This design was run with modified .lib files in place of the original ASAP7 PDK's. Gate delays, capacitances and power were changed (see the excerpt below), so these are not the results of the original ASAP7. The PDK's .lef, .gds and wire RC files are unchanged.

==> src/rtl/mem_access_ctrl_pkg.sv <==
// Shared types and constants for the MEM-stage data-memory access controller.
package mem_ctrl_pkg;

  typedef enum logic [1:0] {
    IDLE   = 2'd0,
    ACCESS = 2'd1,
    DONE   = 2'd2
  } state_e;

  localparam logic [1:0]  ALIGN_MASK         = 2'b11;
  localparam logic [31:0] READ_ERR_DATA      = 32'h0;
  localparam int unsigned TIMEOUT_CYCLES_DEF = 255;

  function automatic logic is_aligned(input logic [31:0] addr);
    return (addr[1:0] & ALIGN_MASK) == 2'b00;
  endfunction

endpackage

==> src/rtl/mem_access_ctrl_if.sv <==
// Variable-latency req/ack data-memory port; master issues requests, slave answers with a one-cycle ack.
interface mem_access_ctrl_if;

  logic        req;
  logic        we;
  logic [31:0] addr;
  logic [31:0] wdata;
  logic        ack;
  logic [31:0] rdata;

  modport master (output req, we, addr, wdata, input  ack, rdata);
  modport slave  (input  req, we, addr, wdata, output ack, rdata);

endinterface

==> src/rtl/mem_timeout_ctr.sv <==
// Clearable ACCESS-cycle counter; expired_o asserts combinationally in the LIMIT-th enabled cycle.
// Compiled only when MEM_TIMEOUT_EN is defined.
`ifdef MEM_TIMEOUT_EN
module mem_timeout_ctr #(
  parameter int unsigned LIMIT = 255,
  parameter int unsigned W     = 8
) (
  input  logic clk,
  input  logic startin,
  input  logic clr_i,
  input  logic en_i,
  output logic expired_o
);

  logic [W-1:0] cnt_q;
  logic [W-1:0] cnt_d;

  assign expired_o = (cnt_q >= W'(LIMIT - 1));

  always_comb begin
    cnt_d = cnt_q;
    if (clr_i)                  cnt_d = '0;
    else if (en_i && !expired_o) cnt_d = cnt_q + 1'b1;
  end

  always_ff @(posedge clk or negedge startin) begin
    if (!startin) cnt_q <= '0;
    else          cnt_q <= cnt_d;
  end

endmodule
`endif

==> src/rtl/mem_access_ctrl.sv <==
// MEM-stage data-memory sequencer: stalls the pipeline while a req/ack access is in flight (IDLE/ACCESS/DONE).
// Occupancy is ack latency + 2 cycles; optional ACCESS timeout under MEM_TIMEOUT_EN.
module mem_access_ctrl
  import mem_ctrl_pkg::*;
#(
  parameter int unsigned TIMEOUT_CYCLES = TIMEOUT_CYCLES_DEF
) (
  input  logic                     clk,
  input  logic                     startin,
  input  logic                     MEM_mem_read,
  input  logic                     MEM_mem_write,
  input  logic [31:0]              MEM_alu_result,
  input  logic [31:0]              MEM_forward_b_mux_out,
  mem_access_ctrl_if.master        dmem,
  output logic [31:0]              MEM_read_data,
  output logic                     stall,
  output logic                     mem_error,
  output logic [31:0]              stall_count
);

  if (TIMEOUT_CYCLES < 1) begin : g_bad_timeout
    $error("TIMEOUT_CYCLES must be at least 1");
  end

  state_e      state_q;
  logic        req_q;
  logic        we_q;
  logic [31:0] addr_q;
  logic [31:0] wdata_q;
  logic [31:0] rdata_q;
  logic        err_q;
  logic [31:0] stall_cnt_q;
  logic [31:0] stall_cnt_d;

  logic any_req;
  logic access_vld;
  logic misaligned;
  logic timeout_hit;

  assign any_req    = MEM_mem_read | MEM_mem_write;
  assign access_vld = any_req && is_aligned(MEM_alu_result);
  assign misaligned = any_req && !is_aligned(MEM_alu_result);

  // Detection stalls in the same cycle so EX/MEM cannot move before the request is latched.
  assign stall = startin && ((state_q == IDLE && access_vld) || state_q == ACCESS);

`ifdef MEM_TIMEOUT_EN
  localparam int unsigned TO_W = ($clog2(TIMEOUT_CYCLES + 1) > 8) ? $clog2(TIMEOUT_CYCLES + 1) : 8;
  logic to_expired;

  mem_timeout_ctr #(
    .LIMIT (TIMEOUT_CYCLES),
    .W     (TO_W)
  ) u_timeout (
    .clk       (clk),
    .startin   (startin),
    .clr_i     (state_q == IDLE && access_vld),
    .en_i      (state_q == ACCESS),
    .expired_o (to_expired)
  );

  assign timeout_hit = (state_q == ACCESS) && to_expired && !dmem.ack;
`else
  assign timeout_hit = 1'b0;
`endif

  always_ff @(posedge clk or negedge startin) begin
    if (!startin) begin
      state_q <= IDLE;
      req_q   <= 1'b0;
      we_q    <= 1'b0;
      addr_q  <= '0;
      wdata_q <= '0;
      rdata_q <= '0;
      err_q   <= 1'b0;
    end else begin
      case (state_q)
        IDLE: begin
          if (access_vld) begin
            addr_q  <= MEM_alu_result;
            wdata_q <= MEM_forward_b_mux_out;
            we_q    <= MEM_mem_write;
            req_q   <= 1'b1;
            state_q <= ACCESS;
            if (MEM_mem_read && MEM_mem_write) err_q <= 1'b1;
          end else if (misaligned) begin
            rdata_q <= READ_ERR_DATA;
            err_q   <= 1'b1;
          end
        end
        ACCESS: begin
          if (dmem.ack) begin
            if (!we_q) rdata_q <= dmem.rdata;
            req_q   <= 1'b0;
            state_q <= DONE;
          end else if (timeout_hit) begin
            rdata_q <= READ_ERR_DATA;
            err_q   <= 1'b1;
            req_q   <= 1'b0;
            state_q <= DONE;
          end
        end
        DONE:    state_q <= IDLE;
        default: state_q <= IDLE;
      endcase
    end
  end

  always_comb begin
    stall_cnt_d = stall_cnt_q;
    if (stall && stall_cnt_q != 32'hFFFF_FFFF) stall_cnt_d = stall_cnt_q + 32'd1;
  end

  always_ff @(posedge clk or negedge startin) begin
    if (!startin) stall_cnt_q <= '0;
    else          stall_cnt_q <= stall_cnt_d;
  end

  assign dmem.req      = req_q;
  assign dmem.we       = we_q;
  assign dmem.addr     = addr_q;
  assign dmem.wdata    = wdata_q;
  assign MEM_read_data = rdata_q;
  assign mem_error     = err_q;
  assign stall_count   = stall_cnt_q;

endmodule

==> src/flat_wrapper.sv <==
// flat-port wrapper written by rule: the top's interface ports become plain ports
module mem_access_ctrl_flat import mem_ctrl_pkg::*;
#(
  parameter int unsigned TIMEOUT_CYCLES = TIMEOUT_CYCLES_DEF
)
  (clk, startin, MEM_mem_read, MEM_mem_write, MEM_alu_result, MEM_forward_b_mux_out, MEM_read_data, stall, mem_error, stall_count, dmem_req, dmem_we, dmem_addr, dmem_wdata, dmem_ack, dmem_rdata);
  mem_access_ctrl_if dmem_i ();
  input  logic clk;
  input  logic startin;
  input  logic MEM_mem_read;
  input  logic MEM_mem_write;
  input  logic [31:0] MEM_alu_result;
  input  logic [31:0] MEM_forward_b_mux_out;
  output logic [31:0] MEM_read_data;
  output logic stall;
  output logic mem_error;
  output logic [31:0] stall_count;
  output wire logic [$bits(dmem_i.req)-1:0] dmem_req;
  output wire logic [$bits(dmem_i.we)-1:0] dmem_we;
  output wire logic [$bits(dmem_i.addr)-1:0] dmem_addr;
  output wire logic [$bits(dmem_i.wdata)-1:0] dmem_wdata;
  input wire logic [$bits(dmem_i.ack)-1:0] dmem_ack;
  input wire logic [$bits(dmem_i.rdata)-1:0] dmem_rdata;
  assign dmem_req = dmem_i.req;
  assign dmem_we = dmem_i.we;
  assign dmem_addr = dmem_i.addr;
  assign dmem_wdata = dmem_i.wdata;
  assign dmem_i.ack = dmem_ack;
  assign dmem_i.rdata = dmem_rdata;
  mem_access_ctrl #(.TIMEOUT_CYCLES(TIMEOUT_CYCLES)) u_core (.clk(clk), .startin(startin), .MEM_mem_read(MEM_mem_read), .MEM_mem_write(MEM_mem_write), .MEM_alu_result(MEM_alu_result), .MEM_forward_b_mux_out(MEM_forward_b_mux_out), .dmem(dmem_i), .MEM_read_data(MEM_read_data), .stall(stall), .mem_error(mem_error), .stall_count(stall_count));
endmodule
==> config.mk <==
export PLATFORM = asap7
export DESIGN_NAME = mem_access_ctrl_flat
export DESIGN_NICKNAME = d
export VERILOG_FILES = /design/src/rtl/mem_access_ctrl_pkg.sv /design/src/rtl/mem_access_ctrl_if.sv /design/src/rtl/mem_timeout_ctr.sv /design/src/rtl/mem_access_ctrl.sv /design/src/flat_wrapper.sv
export SDC_FILE = /design/constraint.sdc
export NUM_CORES = 1
export LEC_CHECK = 0
export CAP_MARGIN = 20
export CORE_MARGIN = 0.5
export CORE_UTILIZATION = 40
export CORNER = TC
export CTS_CLUSTER_SIZE = 12
export DETAILED_ROUTE_END_ITERATION = 6
export DONT_BUFFER_PORTS = 1
export GPL_TIMING_DRIVEN = 1
export MAX_ROUTING_LAYER = M5
export PLACE_DENSITY = 0.62
export SKIP_LAST_GASP = 1
export SLEW_MARGIN = 40
export SYNTH_ARGS = -nofsm -noshare
export SYNTH_HDL_FRONTEND = slang
export SYNTH_SLANG_ARGS = --single-unit
export TC_NLDM_LIB_FILES = /design/modified/asap7sc7p5t_AO_RVT_TT_nldm_211120.lib /design/modified/asap7sc7p5t_INVBUF_RVT_TT_nldm_220122.lib /design/modified/asap7sc7p5t_OA_RVT_TT_nldm_211120.lib /design/modified/asap7sc7p5t_SIMPLE_RVT_TT_nldm_211120.lib /design/modified/asap7sc7p5t_SEQ_RVT_TT_nldm_220123.lib
==> constraint.sdc <==
# times in ps, capacitances in fF
create_clock -name clk -period 230 [get_ports clk]
set_input_delay 34.5 -clock clk [delete_from_list [all_inputs] [get_ports clk]]
set_output_delay 34.5 -clock clk [all_outputs]
set_load 2 [all_outputs]
==> asap7_excerpts/config.mk <==
# From asap7/config.mk (excerpt)
# The design's config.mk overrides what is set with ?=.
export DONT_USE_CELLS          = *x1p*_ASAP7* *xp*_ASAP7*
export DONT_USE_CELLS          += SDF* ICG*
export IO_PLACER_H             ?= M4
export IO_PLACER_V             ?= M5
export MIN_ROUTING_LAYER       ?= M2
export MIN_CLK_ROUTING_LAYER   ?= M4
export MAX_ROUTING_LAYER       ?= M7
==> asap7_excerpts/tech.lef <==
# From asap7/lef/asap7_tech_1x_201209.lef (excerpt)
LAYER M1
  TYPE ROUTING ;
  DIRECTION VERTICAL ;
  PITCH 0.036 ;
  WIDTH 0.018 ;
END M1
LAYER M2
  TYPE ROUTING ;
  DIRECTION HORIZONTAL ;
  WIDTH 0.018 ;
  PITCH 0.045 0.036 ;
END M2
LAYER M3
  TYPE ROUTING ;
  DIRECTION VERTICAL ;
  PITCH 0.036 ;
  WIDTH 0.018 ;
END M3
LAYER M4
  TYPE ROUTING ;
  DIRECTION HORIZONTAL ;
  PITCH 0.048 ;
  WIDTH 0.024 ;
END M4
LAYER M5
  TYPE ROUTING ;
  DIRECTION VERTICAL ;
  PITCH 0.048 ;
  WIDTH 0.024 ;
END M5
LAYER M6
  TYPE ROUTING ;
  DIRECTION HORIZONTAL ;
  PITCH 0.064 ;
  WIDTH 0.032 ;
END M6
LAYER M7
  TYPE ROUTING ;
  DIRECTION VERTICAL ;
  PITCH 0.064 ;
  WIDTH 0.032 ;
  TYPE ROUTING ;
  DIRECTION VERTICAL ;
END M7
# From asap7/lef/asap7sc7p5t_28_R_1x_220121a.lef (excerpt)
SITE asap7sc7p5t
  CLASS CORE ;
  SIZE 0.054 BY 0.270 ;
END asap7sc7p5t
==> asap7_excerpts/setRC.tcl <==
# From asap7/setRC.tcl (excerpt)
# kohm/um and fF/um, for estimates until the routed wires are extracted.
set_layer_rc -layer M2 -resistance 4.62311E-02 -capacitance 1.84542E-01
set_layer_rc -layer M3 -resistance 3.63251E-02 -capacitance 1.53955E-01
set_layer_rc -layer M4 -resistance 2.03083E-02 -capacitance 1.89434E-01
set_layer_rc -layer M5 -resistance 1.93005E-02 -capacitance 1.71593E-01
set_layer_rc -layer M6 -resistance 1.18619E-02 -capacitance 1.76146E-01
set_layer_rc -layer M7 -resistance 1.25311E-02 -capacitance 1.47030E-01
set_wire_rc -signal -resistance 3.23151E-02 -capacitance 1.73323E-01
set_wire_rc -clock -resistance 5.13971E-02 -capacitance 1.44549E-01
==> asap7_excerpts/modified/cells.lib <==
/* modified .lib (not the original values) */
/* Excerpt of the modified library that the flow read. It holds, for a selection of cell families,
   the type with the most instances after synthesis (run 1). Some cells of the worst setup path
   after synthesis (run 1) are included. Delay tables are given for some arcs of that path, cut to
   the rows and columns near its slews and loads. Of an arc's conditions, only those that set its
   delay on the path are kept. Further tables are examples, with their first few index points only.
   All files have the units and conditions of the first. Other cells, attributes and tables are
   omitted. */
/* /design/modified/asap7sc7p5t_AO_RVT_TT_nldm_211120.lib (modified) */
library (asap7sc7p5t_AO_RVT_TT_nldm_211120) {
  delay_model : table_lookup;
  capacitive_load_unit (1,ff);
  leakage_power_unit : "1pW";
  time_unit : "1ps";
  voltage_unit : "1V";
  nom_voltage : 0.7;
  lu_table_template (delay_template_7x7_x1) {
    variable_1 : input_net_transition;
    variable_2 : total_output_net_capacitance;
  }
  cell (AO21x1_ASAP7_75t_R) {
    area : 0.08748;
    leakage_power () {
      value : 106.773;
    }
    pin (Y) {
      direction : output;
      function : "(A1 * A2) + (B)";
      max_capacitance : 46.08;
      timing () {
        related_pin : "A1";
        timing_sense : positive_unate;
        timing_type : combinational;
        cell_rise (delay_template_7x7_x1) {
          index_1 ("5, 10, 20");
          index_2 ("0.72, 1.44");
          values ( \
            "15.3139, 18.3197", \
            "16.3315, 19.3358", \
            "18.2006, 21.2081" \
          );
        }
      }
    }
    pin (A1) {
      direction : input;
      capacitance : 0.578266;
    }
    pin (A2) {
      direction : input;
      capacitance : 0.592821;
    }
    pin (B) {
      direction : input;
      capacitance : 0.593566;
    }
  }
}
/* /design/modified/asap7sc7p5t_INVBUF_RVT_TT_nldm_220122.lib (modified) */
library (asap7sc7p5t_INVBUF_RVT_TT_nldm_211120) {
  lu_table_template (delay_template_7x7_x1) {
    variable_1 : input_net_transition;
    variable_2 : total_output_net_capacitance;
  }
  power_lut_template (power_template_7x7_x1) {
    variable_1 : input_transition_time;
    variable_2 : total_output_net_capacitance;
  }
  cell (BUFx12f_ASAP7_75t_R) {
    area : 0.26244;
    pin (Y) {
      direction : output;
      function : "A";
      max_capacitance : 368.64;
      timing () {
        related_pin : "A";
        timing_sense : positive_unate;
        timing_type : combinational;
        cell_rise (delay_template_7x7_x1) {
          index_1 ("20, 40");
          index_2 ("5.76, 11.52");
          values ( \
            "21.2037, 23.906", \
            "26.3151, 29.0875" \
          );
        }
      }
    }
    pin (A) {
      direction : input;
      capacitance : 2.46002;
    }
  }
  cell (BUFx2_ASAP7_75t_R) {
    area : 0.0729;
    leakage_power () {
      value : 80.4913;
    }
    pin (Y) {
      direction : output;
      function : "A";
      max_capacitance : 92.16;
    }
    pin (A) {
      direction : input;
      capacitance : 0.560993;
    }
  }
  cell (INVx1_ASAP7_75t_R) {
    area : 0.04374;
    leakage_power () {
      value : 25.0678;
    }
    pin (Y) {
      direction : output;
      function : "!A";
      max_capacitance : 46.08;
      timing () {
        related_pin : "A";
        timing_sense : negative_unate;
        timing_type : combinational;
        cell_rise (delay_template_7x7_x1) {
          index_1 ("5, 10, 20");
          index_2 ("0.72, 1.44");
          values ( \
            "6.69994, 9.54601", \
            "8.43838, 11.2674", \
            "11.2454, 14.8105" \
          );
        }
      }
      internal_power () {
        related_pin : "A";
        rise_power (power_template_7x7_x1) {
          index_1 ("5, 10, 20");
          index_2 ("0.72, 1.44, 2.88");
          values ( \
            "0.100908, 0.103548, 0.105332", \
            "0.0964767, 0.0989675, 0.0997303", \
            "0.0949229, 0.0964975, 0.0996274" \
          );
        }
      }
    }
    pin (A) {
      direction : input;
      capacitance : 0.576533;
    }
  }
}
/* /design/modified/asap7sc7p5t_OA_RVT_TT_nldm_211120.lib (modified) */
library (asap7sc7p5t_OA_RVT_TT_nldm_211120) {
  lu_table_template (delay_template_7x7_x1) {
    variable_1 : input_net_transition;
    variable_2 : total_output_net_capacitance;
  }
  cell (OAI21x1_ASAP7_75t_R) {
    area : 0.11664;
    leakage_power () {
      value : 89.6544;
    }
    pin (Y) {
      direction : output;
      function : "(!A1 * !A2) + (!B)";
      max_capacitance : 46.08;
      timing () {
        related_pin : "A1";
        timing_sense : negative_unate;
        timing_type : combinational;
        cell_rise (delay_template_7x7_x1) {
          index_1 ("5, 10, 20");
          index_2 ("0.72, 1.44, 2.88");
          values ( \
            "9.19512, 11.7314, 16.7651", \
            "10.5453, 13.107, 18.1725", \
            "13.3457, 16.0405, 21.1235" \
          );
        }
      }
    }
    pin (A1) {
      direction : input;
      capacitance : 1.24589;
    }
    pin (A2) {
      direction : input;
      capacitance : 1.0668;
    }
    pin (B) {
      direction : input;
      capacitance : 1.40077;
    }
  }
}
/* /design/modified/asap7sc7p5t_SIMPLE_RVT_TT_nldm_211120.lib (modified) */
library (asap7sc7p5t_SIMPLE_RVT_TT_nldm_211120) {
  lu_table_template (delay_template_7x7_x1) {
    variable_1 : input_net_transition;
    variable_2 : total_output_net_capacitance;
  }
  power_lut_template (power_template_7x7_x1) {
    variable_1 : input_transition_time;
    variable_2 : total_output_net_capacitance;
  }
  cell (AND3x1_ASAP7_75t_R) {
    area : 0.08748;
    leakage_power () {
      value : 84.6384;
    }
    pin (Y) {
      direction : output;
      function : "(A * B * C)";
      max_capacitance : 46.08;
      timing () {
        related_pin : "A";
        timing_sense : positive_unate;
        timing_type : combinational;
        cell_rise (delay_template_7x7_x1) {
          index_1 ("5, 10");
          index_2 ("0.72, 1.44");
          values ( \
            "15.5513, 18.2368", \
            "16.4713, 19.1904" \
          );
        }
      }
      internal_power () {
        related_pin : "C";
        rise_power (power_template_7x7_x1) {
          index_1 ("5, 10");
          index_2 ("0.72, 1.44");
          values ( \
            "0.143263, 0.149513", \
            "0.138552, 0.144515" \
          );
        }
      }
    }
    pin (A) {
      direction : input;
      capacitance : 0.572062;
    }
    pin (B) {
      direction : input;
      capacitance : 0.536425;
    }
    pin (C) {
      direction : input;
      capacitance : 0.535721;
    }
  }
  cell (NAND2x1_ASAP7_75t_R) {
    area : 0.08748;
    leakage_power () {
      value : 50.1795;
    }
    pin (Y) {
      direction : output;
      function : "(!A) + (!B)";
      max_capacitance : 46.08;
    }
    pin (A) {
      direction : input;
      capacitance : 0.910968;
    }
    pin (B) {
      direction : input;
      capacitance : 0.911105;
    }
  }
  cell (NAND3x2_ASAP7_75t_R) {
    area : 0.2916;
    pin (Y) {
      direction : output;
      function : "(!A) + (!B) + (!C)";
      max_capacitance : 92.16;
      timing () {
        related_pin : "C";
        timing_sense : negative_unate;
        timing_type : combinational;
        cell_rise (delay_template_7x7_x1) {
          index_1 ("5, 10, 20");
          index_2 ("1.44, 2.88, 5.76, 11.52");
          values ( \
            "14.6527, 17.757, 23.7988, 35.6171", \
            "16.407, 19.5649, 25.696, 37.5388", \
            "20.0854, 23.1056, 29.2538, 41.1056" \
          );
        }
      }
    }
    pin (A) {
      direction : input;
      capacitance : 2.43233;
    }
    pin (B) {
      direction : input;
      capacitance : 2.37762;
    }
    pin (C) {
      direction : input;
      capacitance : 2.1939;
    }
  }
  cell (NOR2x1_ASAP7_75t_R) {
    area : 0.08748;
    leakage_power () {
      value : 36.1076;
    }
    pin (Y) {
      direction : output;
      function : "(!A * !B)";
      max_capacitance : 46.08;
      timing () {
        related_pin : "A";
        timing_sense : negative_unate;
        timing_type : combinational;
        cell_rise (delay_template_7x7_x1) {
          index_1 ("5, 10");
          index_2 ("0.72, 1.44");
          values ( \
            "8.16661, 10.6354", \
            "9.48967, 11.9779" \
          );
        }
      }
    }
    pin (A) {
      direction : input;
      capacitance : 1.19162;
    }
    pin (B) {
      direction : input;
      capacitance : 1.21044;
    }
  }
  cell (OR4x1_ASAP7_75t_R) {
    area : 0.10206;
    leakage_power () {
      value : 58.6258;
    }
    pin (Y) {
      direction : output;
      function : "(A) + (B) + (C) + (D)";
      max_capacitance : 46.08;
      timing () {
        related_pin : "C";
        timing_sense : positive_unate;
        timing_type : combinational;
        cell_fall (delay_template_7x7_x1) {
          index_1 ("5, 10, 20, 40");
          index_2 ("0.72, 1.44");
          values ( \
            "22.3033, 24.8229", \
            "22.9537, 25.4775", \
            "24.2071, 26.7404", \
            "26.5992, 29.1244" \
          );
        }
      }
    }
    pin (A) {
      direction : input;
      capacitance : 0.51271;
    }
    pin (B) {
      direction : input;
      capacitance : 0.474595;
    }
    pin (C) {
      direction : input;
      capacitance : 0.471088;
    }
    pin (D) {
      direction : input;
      capacitance : 0.48782;
    }
  }
  cell (TIEHIx1_ASAP7_75t_R) {
    area : 0.04374;
    leakage_power () {
      value : 0.36827;
    }
    pin (H) {
      direction : output;
      function : "1";
    }
  }
  cell (XNOR2x2_ASAP7_75t_R) {
    area : 0.16038;
    leakage_power () {
      value : 99.3455;
    }
    pin (Y) {
      direction : output;
      function : "(A * B) + (!A * !B)";
      max_capacitance : 92.16;
      timing () {
        related_pin : "B";
        timing_sense : negative_unate;
        timing_type : combinational;
        when : "!A";
        cell_fall (delay_template_7x7_x1) {
          index_1 ("5, 10, 20");
          index_2 ("1.44, 2.88, 5.76");
          values ( \
            "22.5255, 24.9373, 28.8586", \
            "23.5046, 25.8942, 29.8189", \
            "25.2372, 27.6428, 31.5623" \
          );
        }
      }
    }
    pin (A) {
      direction : input;
      capacitance : 1.02129;
    }
    pin (B) {
      direction : input;
      capacitance : 0.987365;
    }
  }
}
/* /design/modified/asap7sc7p5t_SEQ_RVT_TT_nldm_220123.lib (modified) */
library (asap7sc7p5t_SEQ_RVT_TT_nldm_220123) {
  lu_table_template (delay_template_7x7) {
    variable_1 : input_net_transition;
    variable_2 : total_output_net_capacitance;
  }
  power_lut_template (passive_power_template_7x1) {
    variable_1 : input_transition_time;
  }
  cell (DFFASRHQNx1_ASAP7_75t_R) {
    area : 0.37908;
    leakage_power () {
      value : 176.019;
    }
    pin (QN) {
      direction : output;
      function : "IQN";
      max_capacitance : 46.08;
      timing () {
        related_pin : "CLK";
        timing_sense : non_unate;
        timing_type : rising_edge;
        cell_fall (delay_template_7x7) {
          index_1 ("5, 10");
          index_2 ("2.88, 5.76, 11.52");
          values ( \
            "40.3297, 48.3872, 61.356", \
            "41.3672, 49.4247, 62.3964" \
          );
        }
      }
    }
    pin (CLK) {
      direction : input;
      capacitance : 0.374948;
      internal_power () {
        when : "(!D * !RESETN * !SETN * !QN)";
        rise_power (passive_power_template_7x1) {
          index_1 ("5, 10");
          values ( \
            "0.291045, 0.287878" \
          );
        }
      }
    }
    pin (D) {
      direction : input;
      capacitance : 0.45496;
    }
    pin (RESETN) {
      direction : input;
      capacitance : 0.59923;
    }
    pin (SETN) {
      direction : input;
      capacitance : 0.874355;
    }
    ff (IQN,IQNN) {
      clear : "!SETN";
      clocked_on : "CLK";
      next_state : "!D";
      preset : "!RESETN";
    }
  }
}
# results with the modified .lib
# Word level (Yosys, flattened, before mapping)
# Index checks and enable logic that the tools add are counted.
# word_totals
reg_bits,133
input_bits,101
# classes
n_addsub,1
eq_ne,8
mux,14
bitwise_logic,1
n_reduce_logical,17
# op_table
cell,count
$mux 32,4
$pmux 32 s2,1
$add 32x1->32 const B,1
$ne 32x32->1 const B,1
$ne 2x2->1 const B,4
$logic_and 1x1->1,6
$reduce_and 3->1,2
$mux 1,5
$reduce_and 5->1,1
$logic_not 2->1,2
$mux 2,2
$ne 2x1->1 const B,2
$pmux 2 s2,1
$reduce_and 2->1,2
$reduce_bool 2->1,2
$eq 2x1->1 const B,1
$pmux 1 s2,1
$logic_not 1->1,1
$logic_or 1x1->1,1
$or 1x1->1,1

# Longest topological paths before layout
# Gate-level depths: netlist (run 1).
# logic_depth
word_depth,6
mapped_depth,9
depth_no_buf,6

# Least setup slack after synthesis (run 1)
# Ideal clock, no wire load.
# synth_timing
path_kind,reg-to-reg
from,"reg u_core.stall_cnt_q[15], in the netlist u_core.stall_count[15]"
to,"reg u_core.stall_cnt_q[25], in the netlist u_core.stall_count[25]"
arrival_time_ps,243.9
required_ps,225.5
setup_slack_ps,-18.5
stages_incl_launch_ff,10
path_cell_list,DFFASRHQNx1 > OR5x1 > OR4x1 > BUFx6f > OR4x1 > BUFx6f > NAND3x2 > BUFx12f > OR3x1 > XNOR2x2
# synth_between
elab_chain_len,2
word_cells_on_any_way,3
cone_classes,add/sub: 1; eq/ne: 1; reduce/logical: 1
# synth_lines
item,line,text
"start, declared",mem_access_ctrl.sv:32,logic [31:0] stall_cnt_q;
"start signal, assigned",mem_access_ctrl.sv:116,else stall_cnt_q <= stall_cnt_d;
branches (longest 2 deep; another with $add 32x1->32),-,
# Parallel ways; which one is timed is not known.
# A chain may end at the register's enable or synchronous reset.

# Worst setup path after layout (run 1)
# layout_timing
from,reg u_core.state_q[0]
to,out stall
# layout_between
elab_chain_len,4
word_cells_on_any_way,5
cone_classes,eq/ne: 1; reduce/logical: 4
# layout_lines
item,line,text
"start, declared",mem_access_ctrl.sv:25,state_e state_q;
"start signal, assigned",mem_access_ctrl.sv:69,state_q <= IDLE;
"start signal, assigned",mem_access_ctrl.sv:84,state_q <= ACCESS;
"start signal, assigned",mem_access_ctrl.sv:95,state_q <= DONE;
$logic_not 2->1,mem_access_ctrl.sv:45,assign stall = startin && ((state_q == IDLE && access_vld) || state_q == ACCESS);
$logic_and 1x1->1,mem_access_ctrl.sv:45,
$logic_or 1x1->1 (*),mem_access_ctrl.sv:45,
$logic_and 1x1->1 (*),mem_access_ctrl.sv:45,
"end, declared",flat_wrapper.sv:15,output logic stall;
# Mark *: on every way between the ends. The rest lies on a longest branch, timed or not.

# Cells and area after synthesis (run 1), for the excerpt's cell types
# synth_cells_by_type
cell,count,total_area_um2
INVx1,137,5.992
DFFASRHQNx1,133,50.418
AND3x1,70,6.124
AO21x1,67,5.861
BUFx2,27,1.968
XNOR2x2,23,3.689
OR4x1,12,1.225
OAI21x1,5,0.583
NOR2x1,4,0.350
NAND2x1,2,0.175
NAND3x2,1,0.292
BUFx12f,1,0.262
TIEHIx1,1,0.044
types not in the excerpt (17),83,9.856
total,566,86.838

# Cell delays on the worst setup path before layout (run 1)
# Ideal clock, no wire load.
# synth_path_start
path_kind,reg-to-reg
launch_clk_at_ps,0.0
# synth_arcs
cell,arc,edges,input_transition_ps,load_cap_fF,cell_delay_ps
DFFASRHQNx1,CLK -> QN,rise -> fall,0.0,3.66,41.5
OR5x1,E -> Y,fall -> fall,25.9,0.47,29.6
OR4x1,C -> Y,fall -> fall,8.9,1.26,24.7
BUFx6f,A -> Y,fall -> fall,11.1,5.08,20.8
OR4x1,C -> Y,fall -> fall,11.0,1.26,25.0
BUFx6f,A -> Y,fall -> fall,11.1,5.67,21.3
NAND3x2,C -> Y,fall -> rise,11.7,3.87,22.3
BUFx12f,A -> Y,rise -> rise,30.6,10.06,26.0
OR3x1,C -> Y,rise -> rise,14.1,0.99,11.4
XNOR2x2,B -> Y,rise -> fall,7.7,0.45,21.4
# synth_path_end
arrival_time_ps,243.9
required_ps,225.5
setup_slack_ps,-18.5

# results with the modified .lib
==> results of run 1 <==
what timing repair did:
| item | CTS | global route |
|---|---|---|
| hold buffers | 168 | 136 |
| cloned | 0 | 1 |
| pin swaps | 1 | 1 |
| hold endpoints to repair | 232 | 86 |
| endpoints found under the setup margin | 1 | 59 |
| setup buffers | 3 | 0 |
per-stage QoR:
stage | setup slack (ps) | utilization | hold slack [ps] | TNS (ps)
floorplan | -10.5 | - | 21.8 | -60.0
global placement | 9.59 | 0.446 | 23.8 | 0
detailed placement | 6.75 | 0.446 | 24.4 | 0
CTS | -33.5 | 0.528 | -26.4 | -68.5
global route | -41.3 | 0.580 | -0.314 | -247
finish | -29.8 | 0.580 | 5.03 | -193
metal layers:
metal	routed length, um	global-route usage	up-vias
M6	0	-	0
M2	691	0.215	3864
M4	310	0.0414	144
M3	1120	0.189	769
M5	106	0.0328	0
M1	-	-	2589
M7	0	-	-
cell usage after synthesis:
| cell | count |
|---|---|
| BUFx2 | 27 |
| DFFASRHQNx1 | 133 |
| NOR2x2 | 1 |
| OAI21x1 | 5 |
| BUFx6f | 3 |
| AND2x2 | 12 |
| OA211x2 | 1 |
| BUFx12f | 1 |
| NAND3x2 | 1 |
| AOI22x1 | 1 |
| NAND2x1 | 2 |
| OR3x1 | 12 |
| OR4x1 | 12 |
| XNOR2x1 | 3 |
| NAND3x1 | 1 |
| AO22x1 | 32 |
| OR2x2 | 1 |
| OA21x2 | 2 |
| AND4x1 | 2 |
| OR5x1 | 5 |
| INVx1 | 137 |
| BUFx3 | 1 |
| NOR2x1 | 4 |
| NOR3x1 | 3 |
| TIEHIx1 | 1 |
| OA22x2 | 1 |
| AOI21x1 | 2 |
| AO21x1 | 67 |
| XNOR2x2 | 23 |
| AND3x1 | 70 |
flip-flops by register name, summed over array words and instances, names as in the netlist:
register	cells
u_core.dmem.req	1
u_core.dmem.wdata	32
u_core.MEM_read_data	32
u_core.state_q	2
u_core.dmem.addr	32
u_core.mem_error	1
u_core.dmem.we	1
u_core.stall_count	32
area by class of cell:
cell class | count | area (um2)
tap | 108 | 3.15
clock inverter | 12 | 1.02
clock buffer | 20 | 3.72
fill | 920 | 89.9
tie | 133 | 5.82
multi-input combinational | 264 | 28.0
inverter | 137 | 5.99
timing repair buffer | 336 | 26.1
sequential | 133 | 50.4
cell families (layout without fill, tap and decap cells):
family / Yosys count / after routing
simple gates: 126 / 127
buf+inv: 169 / 505
compound gates: 111 / 111
xor+xnor: 26 / 26
other cells: 1 / 133
flops: 133 / 133
critical path: stages, from the launching register on:
cell	delay, ps
DFFASRHQNx1	38
OA211x2	35
AND2x2	15
OA21x2	25
BUFx6f	22
worst max-delay path by stage:
stage / to / slack, ps
3_3_place_gp: u_core.stall_count[16] / 10
3_5_place_dp: u_core.stall_count[17] / 7
2_1_floorplan: u_core.stall_count[25] / -11
5_1_grt: stall / -41
4_1_cts: stall / -33
6_report: stall / -30
power groups by stage:
stage | Sequential (W) | Combinational [W] | Clock [W]
floorplan | 0.000831 | 0.000362 | 0
global placement | 0.000833 | 0.000407 | 0
detailed placement | 0.000835 | 0.000410 | 0
CTS | 0.000822 | 0.000481 | 0.000577
global route | 0.000829 | 0.000557 | 0.000601
finish | 0.000824 | 0.000535 | 0.000571
==> impl_results.md, run 1 <==
* Hold violation count in the final report at 0
* Endpoint class of the critical path: output port
* DRC violations left at 0
* Reg-to-reg endpoint: u_core.dmem.addr[8]
* Chip height at about 16 um
* Critical path launch point: u_core.state_q[0]
* Instance area after placement at roughly 96 um2
* Sequential element share of the synthesized area at 0.581
* Count of yosys warnings during synthesis at 1
* Number of pins with negative max-slew slack in the final report at 0
* Share of the clock period used by the worst path after layout at 1.13
* Lkg Pwr at 56.6 nW
* Initial Util at 0.405
* Fraction of layout instances using a drive strength above 1 at 0.401
* Buffer cell driving the clock tree root: BUFx4
* HP Class: primary input to flop
* Power share of the clock group at 0.296
* Total number of nets in the final design at approximately 1100
* Post-route ant nets at 0
* Final period demand of the worst path at 260 ps
* Number of placed instances with taps included at 801
* Pin count of the biggest net entering global routing at between 100 and 150
* CTS HTree Levels at 4
* Simple-gate area share of the yosys netlist at 0.137
* TritonCTS buffer count at 17
* Synthesized-area fraction occupied by xor and xnor cells at 0.0485
* Total setup violations reported at the end of the flow at 28
* Number of sinks on the clock net at around 130
* Global-route congestion overflow total at 0
* Maximum fanout along the worst path at 4
* Core outline area at between 200 and 250 um2
* Area growth, synth to finish at 43.0%
* Slew at the pin closest to its max-slew limit at 173 ps
* Required time reported for the critical path endpoint at 196 ps
* Mapped Area at about 87 um2
* Final standard cell count with taps included and fillers excluded at 1143
* Unrepaired setup endpoints after global routing: true
* Flop2flop setup slack at -11 ps
* Reg2reg path depth at 5
* Top-level port count at approximately 230
* Latest clock arrival within the worst-skew pair at a little under 90 ps
* Comb pwr share at 0.277
* Most used cells in the layout excluding fill and tap cells: 303 x BUFx2, 137 x INVx1, 133 x DFFASRHQNx1, 133 x TIEHIx1, 69 x AND3x1
* Sum of net half-perimeters after detailed placement at 1280 um
* Max-Cap Viols at 0
* Arithmetic-cell share of the synthesized area counting full adders, half adders and majority gates at 0
* Cell Pwr Density at 15500 mW/mm2
* WHS Endpoint: u_core.MEM_read_data[0]
* Total of flip-flops plus latches after synthesis at 133
* Crit path setup slack, layout at -29.8 ps
* Final GP Congestion at 0.608
* Maximum number of buffers from clock root to sink at 2
* Finished layout cell area at around 120 um2
* Violated checks: setup timing
* Run status: finished, violations left
* Area contributors post-synth: DFFASRHQNx1 58%, AND3x1 7.1%, INVx1 6.9%
* Cell-internal power at approximately 0.0013 W
* Initial drt markers at 211
* Part of the total power dissipated in sequential elements at 0.427
* Crit Path Class: flop to output port
* Standard-cell row count at between 50 and 60
* Worst IR drop on VDD at 5840 uV
* Vias after detailed routing at ~7400
* Antenna diode count at 0
* Overall power at a little under 0.002 W
* Synthesized area per cell at 0.153 um2
* Dominant combinational cell family by area after synthesis: simple AND/OR/NAND/NOR gates
* Drt wl/cell at around 1.9 um
* Number of different library cells in the post-synthesis netlist at 30
* Most common cell after layout, fill and taps aside: BUFx2
* Number of input and output port buffers inserted at 0
* Top-area cell type share of the netlist area at 0.581
* Max_slew headroom at 0.460
* Gate count after technology mapping at 566
* Reg2Reg Launch Point: u_core.state_q[0]
* Global-route wire length before repair at slightly above 3000 um
* Worst hold path cell count at 4
* Worst Skew at around 6 ps
* Sort of element at the start of the critical path: flop
* FMAX at 3850 MHz
* Via/cell ratio at between 6 and 7
* Total length of routed wires at about 2200 um
* Clock tree from TritonCTS: done
* Die Outline Area at between 200 and 250 um2
* Clock transition time at the flip-flop clock pins of the worst setup and hold paths at 16 ps
* Number of global-route vias before repair at around 6300
* Length of the first detailed-routing pass in iterations at 6
* Reported net switching power at slightly above 0.0006 W
* Hold path startpoint: dmem_rdata[0]
* GR Util All Layers at 0.126
* Compound-cell area share of the yosys netlist at 0.132
* Floorplan die width at around 16 um
* Cell type with the highest aggregate area in the netlist: DFFASRHQNx1
* Net Sw Frac at 0.322
* Data arrival time at the worst-slack endpoint at between 200 and 250 ps
(Power assumes the default switching activity.)
==> inputs of run 2 (changes only) <==
--- a/config.mk
+++ b/config.mk
@@ -6,6 +6,7 @@
 export NUM_CORES = 1
 export LEC_CHECK = 0
 export CAP_MARGIN = 20
+export CORE_ASPECT_RATIO = 0.75
 export CORE_MARGIN = 0.5
 export CORE_UTILIZATION = 40
 export CORNER = TC
@@ -16,8 +17,9 @@
 export MAX_ROUTING_LAYER = M5
 export PLACE_DENSITY = 0.62
 export SKIP_LAST_GASP = 1
-export SLEW_MARGIN = 40
 export SYNTH_ARGS = -nofsm -noshare
 export SYNTH_HDL_FRONTEND = slang
+export SYNTH_HIERARCHICAL = 1
+export SYNTH_MINIMUM_KEEP_SIZE = 0
 export SYNTH_SLANG_ARGS = --single-unit
 export TC_NLDM_LIB_FILES = /design/modified/asap7sc7p5t_AO_RVT_TT_nldm_211120.lib /design/modified/asap7sc7p5t_INVBUF_RVT_TT_nldm_220122.lib /design/modified/asap7sc7p5t_OA_RVT_TT_nldm_211120.lib /design/modified/asap7sc7p5t_SIMPLE_RVT_TT_nldm_211120.lib /design/modified/asap7sc7p5t_SEQ_RVT_TT_nldm_220123.lib
# results with the modified .lib
==> run 2 against run 1 <==
Against the previous run: the flow still finishes with violations (setup timing); maximum frequency rose by 0.69%; critical path type unchanged; via count rose by 3.3%; power fell by 3.0%; combinational power fell by 4.7%; register-to-register slack improved by 11 ps.
==> impl_results.md, run 2 <==
* Run status: finished, violations left
* Violated checks: setup timing
* Clock transition time at the flip-flop clock pins of the worst setup and hold paths at between 15 and 20 ps
* Number of pins with negative max-slew slack in the final report at 0
* Pin count of the biggest net entering global routing at around 130
* Worst IR drop on VDD at 4770 uV
* Most used cells in the layout excluding fill and tap cells: 305 x BUFx2, 135 x INVx1, 133 x DFFASRHQNx1, 133 x TIEHIx1, 74 x AND3x1
* Data arrival time at the worst-slack endpoint at between 200 and 250 ps
* Global-route congestion overflow total at 0
* Fraction of layout instances using a drive strength above 1 at 0.376
* Number of different library cells in the post-synthesis netlist at 33
* Endpoint class of the critical path: output port
* Number of input and output port buffers inserted at 0
* Accumulated negative setup slack at -28.2 ps
* Sort of element at the start of the critical path: flop
* Antenna diode count at 0
* Commonest cells in the synthesized netlist: 135 x INVx1, 133 x DFFASRHQNx1, 74 x AND3x1
* Top-level port count at between 200 and 250
* Slew at the pin closest to its max-slew limit at 143 ps
* Area contributors post-synth: DFFASRHQNx1 57%, AND3x1 7.3%, AO21x1 6.9%
* DRC violations left at 0
* Async S/R FF share, synth at 1.00
* Sum of net half-perimeters after detailed placement at 1350 um
* Flip-flop cell with the highest count after synthesis: DFFASRHQNx1
* FMAX at 3880 MHz
* Length of the first detailed-routing pass in iterations at 4
* CTS HTree Levels at 4
* Number of global-route vias before repair at ~6400
* Global-route wire length before repair at 3170 um
* Maximum fanout along the worst path at 4
* Count of yosys warnings during synthesis at 33
* Die Outline Area at approximately 250 um2
* GR Util All Layers at 0.128
* Maximum number of buffers from clock root to sink at 2
* Total number of nets in the final design at approximately 1100
* Buffer cell driving the clock tree root: BUFx4
* Crit Path Class: flop to output port
* Synthesized-area fraction occupied by xor and xnor cells at 0.0352
* Max_slew headroom at 0.553
* Initial Util at 0.409
* Via/cell ratio at between 6 and 7
* Cell Pwr Density at about 15000 mW/mm2
* Drt wl/cell at just over 2 um
* Core outline area at roughly 220 um2
* TritonCTS buffer count at 17
* Latest clock arrival within the worst-skew pair at between 90 and 100 ps
* Slowest cell delay on critical path at 41 ps
* Chain of cells forming the critical path: OA211x2, AO22x2, NAND2x2, INVx3
* Required time reported for the critical path endpoint at ~200 ps
* Final GP Congestion at a little over 0.6
* Chip height at roughly 14 um
* Mapped Area at 89.1 um2
* Total of flip-flops plus latches after synthesis at around 130
* Worst Skew at approximately 6.4 ps
* Compound-cell area share of the yosys netlist at 0.139
* Area growth, synth to finish at 39.9%
* Lkg Pwr at between 50 and 60 nW
* Crit path buf inv count at 1
* Clock tree from TritonCTS: done
* Unrepaired setup endpoints after global routing: true
* Simple-gate area share of the yosys netlist at 0.162
* Pre-CTS setup slack at ~4.2 ps
* Total length of routed wires at about 2400 um
* Most common cell after layout, fill and taps aside: BUFx2
* Initial drt markers at about 150
* Final period demand of the worst path at approximately 260 ps
* Total setup violations reported at the end of the flow at 2
* Standard-cell row count at 47
* Gate count after technology mapping at between 500 and 600
* Crit path setup slack, layout at -28.0 ps
* Floorplan die width at between 15 and 20 um
* Hold violation count in the final report at 0
* Share of the clock period used by the worst path after layout at 1.12
* Max-Cap Viols at 0
* Family with the most delay on the worst path: compound AO/OA/AOI/OAI gates
* Number of sinks on the clock net at roughly 130
* Arithmetic-cell share of the synthesized area counting full adders, half adders and majority gates at 0
* Post-route ant nets at 0
* Sequential element share of the synthesized area at 0.566
* HP Class: primary input to flop
* Synthesized area per cell at roughly 0.15 um2
* Leading cell type by number of instances after synthesis: INVx1
* Cell with the largest stage delay on the worst path: DFFASRHQNx1
* Vias after detailed routing at between 7000 and 8000
* Dominant combinational cell family by area after synthesis: simple AND/OR/NAND/NOR gates
* Cell type with the highest aggregate area in the netlist: DFFASRHQNx1
* Top-area cell type share of the netlist area at 0.566
-- run 2: worst paths after layout --
path                            slack [ps]  depth (start not counted)                        to               from
worst max-delay path                   -28                          4                     stall  u_core/state_q[0]
worst min-delay path                     5                          4   u_core/MEM_read_data[7]      dmem_rdata[7]
worst max register to register        -0.2                          5     u_core/dmem.wdata[12]  u_core/state_q[0]
worst min register to register          36                          1           u_core/dmem.req    u_core/dmem.req
max in group asynchronous              176                          3  u_core/MEM_read_data[27]            startin
min in group asynchronous               12                          3         u_core/state_q[0]            startin
-- run 2: tightest hold or removal path, stage by stage --
cell and delay, ps:
BUFx2 16, BUFx2 18, AO22x1 17, BUFx2 18
-- run 2: stage by stage --
step,power [W],util,cells,area (um2),hold slack [ps]
2_1_floorplan,0.00113,-,727,94.8,21.8
3_3_place_gp,0.00118,0.444,806,96.7,24.0
3_5_place_dp,0.00118,0.444,806,96.7,23.4
4_1_cts,0.00183,0.523,1009,114,-26.6
5_1_grt,0.00193,0.572,1149,125,-0.276
6_report,0.00187,0.572,1149,125,5.34
-- run 2: cell type report --
class,instances,area [um2]
multi-input cells,292,30.0
well taps,94,2.74
clock inverters,13,1.09
clock buffers,19,3.60
repair buffers,328,24.9
tie cells,133,5.82
fillers,976,93.3
flip-flops and latches,133,50.4
inverters,137,6.04
-- run 2: logic make-up after synthesis --
| logic type | after synthesis |
|---|---|
| DFF | 133 |
| xor gates and xnor gates | 19 |
| buffers and inverters | 169 |
| other | 1 |
| and+or+nand+nor | 154 |
| AOI/OAI and AO/OA | 119 |
-- run 2: per-layer routing --
layer | vias up | routed length [um] | GRT usage
M1 | 2705 | - | -
M2 | 4016 | 777 | 0.231
M3 | 723 | 1120 | 0.183
M4 | 163 | 294 | 0.0371
M5 | 0 | 163 | 0.0395
M6 | 0 | 0 | -
M7 | - | 0 | -
-- run 2: power breakdown --
group / internal, W / switching, W / leakage [nW] / total (W)
Combinational: 0.000216 / 0.000294 / 39.7 / 0.000510
Sequential: 0.000750 / 0.0000424 / 13.4 / 0.000792
Clock: 0.000302 / 0.000268 / 3.76 / 0.000570
Total: 0.00127 / 0.000605 / 56.9 / 0.00187
-- run 2: repair_timing --
item / 4_1_cts / 5_1_grt
pin swaps: 2 / 5
gates cloned: 0 / 0
hold endpoints to repair: 239 / 151
hold buffers: 169 / 140
setup buffers: 2 / 0
setup endpoints to repair: 3 / 15
==> inputs of run 3 (changes only) <==
--- a/config.mk
+++ b/config.mk
@@ -5,6 +5,7 @@
 export SDC_FILE = /design/constraint.sdc
 export NUM_CORES = 1
 export LEC_CHECK = 0
+export ABC_AREA = 1
 export CAP_MARGIN = 20
 export CORE_ASPECT_RATIO = 0.75
 export CORE_MARGIN = 0.5
# results with the modified .lib
==> run 3 against run 2 <==
Against the previous run: the flow finishes with violations (hold timing, slew limit, setup timing); sequential cell count did not move; worst hold slack got worse by 9.7 ps; critical path depth rose by 1; critical endpoint unchanged; utilization fell by 2.1 points; clock power fell by 4%; global-route usage rose by 0.14 points; count of clock-buffer cells in the layout rose by 3; maximum frequency rose by 5.9%; clock skew fell by 1.2 ps; combinational power rose by 13%; via count rose by 5.2%; highest routed layer unchanged.
==> impl_results.md, run 3 <==
* Commonest cells in the synthesized netlist: 135 x INVx1, 133 x DFFASRHQNx1, 83 x OR2x2
* Cell Pwr Density at ~14000 mW/mm2
* Standard-cell row count at 50
* Die Outline Area at between 200 and 300 um2
* Unrepaired setup endpoints after global routing: true
* Multi-input logic area at roughly 40 um2
* Antenna diode count at 0
* Worst IR drop on VDD at between 4000 and 5000 uV
* TritonCTS buffer count at 17
* Total length of routed wires at 2400 um
* Maximum number of buffers from clock root to sink at 2
* Endpoint class of the critical path: output port
* Share of the clock period used by the worst path after layout at 1.06
* Clock tree from TritonCTS: done
* Sort of element at the start of the critical path: flop
* Net Sw Frac at 0.329
* Synthesized area per cell at between 0.1 and 0.15 um2
* Max_slew headroom at -0.0337
* HP Class: primary input to async pin
* Final standard cell count with taps included and fillers excluded at approximately 1300
* Pre-CTS setup slack at around 19 ps
* Final GP Congestion at slightly above 0.6
* Finished layout cell area at around 140 um2
* Number of placed instances with taps included at 928
* Sequential element share of the synthesized area at 0.503
* Global-route congestion overflow total at 0
* Data arrival time at the worst-slack endpoint at 209 ps
* Cell type with the highest aggregate area in the netlist: DFFASRHQNx1
* Wire length on M3 at between 1000 and 1500 um
* Crit Path Class: flop to output port
* Most common cell after layout, fill and taps aside: BUFx2
* Cell-internal power at roughly 0.0013 W
* Number of input and output port buffers inserted at 0
* Latest clock arrival within the worst-skew pair at roughly 89 ps
* Total setup violations reported at the end of the flow at 3
* Core outline area at ~250 um2
* Worst Skew at between 5 and 6 ps
* Initial drt markers at 180
* Power share of the clock group at 0.287
* Run status: finished, violations left
* Top-area cell type share of the netlist area at 0.503
* Post-route ant nets at 0
* Number of pins with negative max-slew slack in the final report at 29
* Number of global-route vias before repair at around 7000
* Global-route wire length before repair at between 3000 and 4000 um
* Worst hold slack at -4.32 ps
* Comb pwr share at 0.302
* Max-Cap Viols at 0
* Final period demand of the worst path at 244 ps
* Maximum fanout along the worst path at 3
* CTS HTree Levels at 4
* Number of different library cells in the post-synthesis netlist at 23
* Pin count of the biggest net entering global routing at between 100 and 150
* Leading cell type by number of instances after synthesis: INVx1
* Mapped Area at roughly 100 um2
* Crit path setup slack, layout at -13.6 ps
* Part of the total power dissipated in sequential elements at 0.412
* Chip height at approximately 15 um
* Total area of sequential cells at between 50 and 60 um2
* Lkg Pwr at between 60 and 70 nW
* Length of the first detailed-routing pass in iterations at 4
* Gate count after technology mapping at between 700 and 800
* Sum of net half-perimeters after detailed placement at approximately 1500 um
* Reported net switching power at 0.000630 W
* Filler cell count at roughly 1200
* Required time reported for the critical path endpoint at ~200 ps
* GR Util All Layers at 0.130
* FMAX at between 4000 and 5000 MHz
* Top-level port count at between 200 and 250
* Vias after detailed routing at 8001
* Violated checks: hold timing, slew limit, setup timing
* Hold violation count in the final report at 12
* Fraction of layout instances using a drive strength above 1 at 0.419
* Slew at the pin closest to its max-slew limit at about 330 ps
* Area contributors post-synth: DFFASRHQNx1 50%, OR2x2 7.2%, OAI21x1 7.0%
* Area growth, synth to finish at 34.9%
* Async S/R FF share, synth at 1.00
* Floorplan die width at 19.3 um
* DRT M2 WL at 881 um
* Buffer cell driving the clock tree root: BUFx4
* Initial Util at 0.408
* Length of routed M4 wiring at roughly 310 um
* Overall power at around 0.0019 W
* Drt wl/cell at about 1.9 um
* Number of sinks on the clock net at 133
* Flip-flop cell with the highest count after synthesis: DFFASRHQNx1
* Count of yosys warnings during synthesis at 33
* Via/cell ratio at 6.33
* Clock transition time at the flip-flop clock pins of the worst setup and hold paths at approximately 15 ps
* Most used cells in the layout excluding fill and tap cells: 299 x BUFx2, 135 x INVx1, 133 x DFFASRHQNx1, 133 x TIEHIx1, 83 x OR2x2
* DRC violations left at 0
* Total of flip-flops plus latches after synthesis at approximately 130
* Total number of nets in the final design at ~1300
* Instance area after placement at 108 um2
==> run 3: cell types whose count changed after synthesis, moves of 7 or more <==
cell     delta
AND3x1      -8
OR4x1      -18
AOI21x1     -7
NOR2x2     +10
NAND2x1    +32
XNOR2x2    -13
AO22x1     -33
XOR2x2     +31
OR2x2      +81
OR3x1       +8
OAI21x1    +58
==> run 3: layer usage <==
| metal | global-route usage | part of all wire |
|---|---|---|
| M7 | - | 0 |
| M6 | - | 0 |
| M5 | 0.0378 | 0.053 |
| M4 | 0.0452 | 0.13 |
| M3 | 0.177 | 0.45 |
| M2 | 0.235 | 0.37 |
==> run 3: per-stage QoR <==
step | utilization | hold WS [ps] | setup TNS, ps
after floorplan | - | 21.8 | 0
after global placement | 0.439 | 24.4 | 0
after detailed placement | 0.439 | 24.3 | 0
after CTS | 0.519 | -44.1 | -19.1
after global routing | 0.550 | 0.257 | -93.3
final | 0.550 | -4.32 | -16.6
==> run 3: cell type report <==
type,instances,area share
clock buffer,22,0.0283
clock inverter,10,0.00474
inverter,137,0.0449
multi-input combinational,406,0.301
sequential,133,0.373
tap,100,0.0216
tie,133,0.0430
timing repair buffer,323,0.184
==> run 3: final timing paths <==
check | from | endpoint | slack, ps | cells after the start
max | u_core/state_q[1] | stall | -14 | 5
min | startin | u_core/stall_count[31] | -4 | 2
max reg2reg | u_core/state_q[1] | u_core/dmem.wdata[26] | -3 | 8
min reg2reg | u_core/dmem.req | u_core/dmem.req | 37 | 1
max in group asynchronous | startin | u_core/stall_count[0] | 116 | 2
min in group clk | dmem_rdata[29] | u_core/MEM_read_data[29] | 6 | 5
==> run 3: kinds of logic after synthesis <==
family / after synthesis / synth area share
xor+xnor: 31 / 0.0496
simple gates: 250 / 0.226
flops: 133 / 0.503
other cells: 1 / 0.000436
buf+inv: 172 / 0.0935
compound gates: 125 / 0.127
==> run 3: power groups by stage <==
stage / combinational, W / sequential (W) / clock [W]
2_1_floorplan: 0.000366 / 0.000794 / 0
3_3_place_gp: 0.000417 / 0.000797 / 0
3_5_place_dp: 0.000418 / 0.000798 / 0
4_1_cts: 0.000526 / 0.000787 / 0.000558
5_1_grt: 0.000607 / 0.000795 / 0.000580
6_report: 0.000578 / 0.000789 / 0.000550
==> run 3: critical path: stages (launching register included) <==
cell and delay [ps]:
DFFASRHQNx1 42, AND2x4 17, AND3x4 16, OAI21x1 14, INVx2 11, BUFx6f 19
==> run 3: repair_timing <==
item	CTS	global route
endpoints found under the hold margin	232	37
setup buffers	5	1
setup endpoints to repair	1	20
pin swaps	3	2
hold buffers	196	101
cloned	0	1
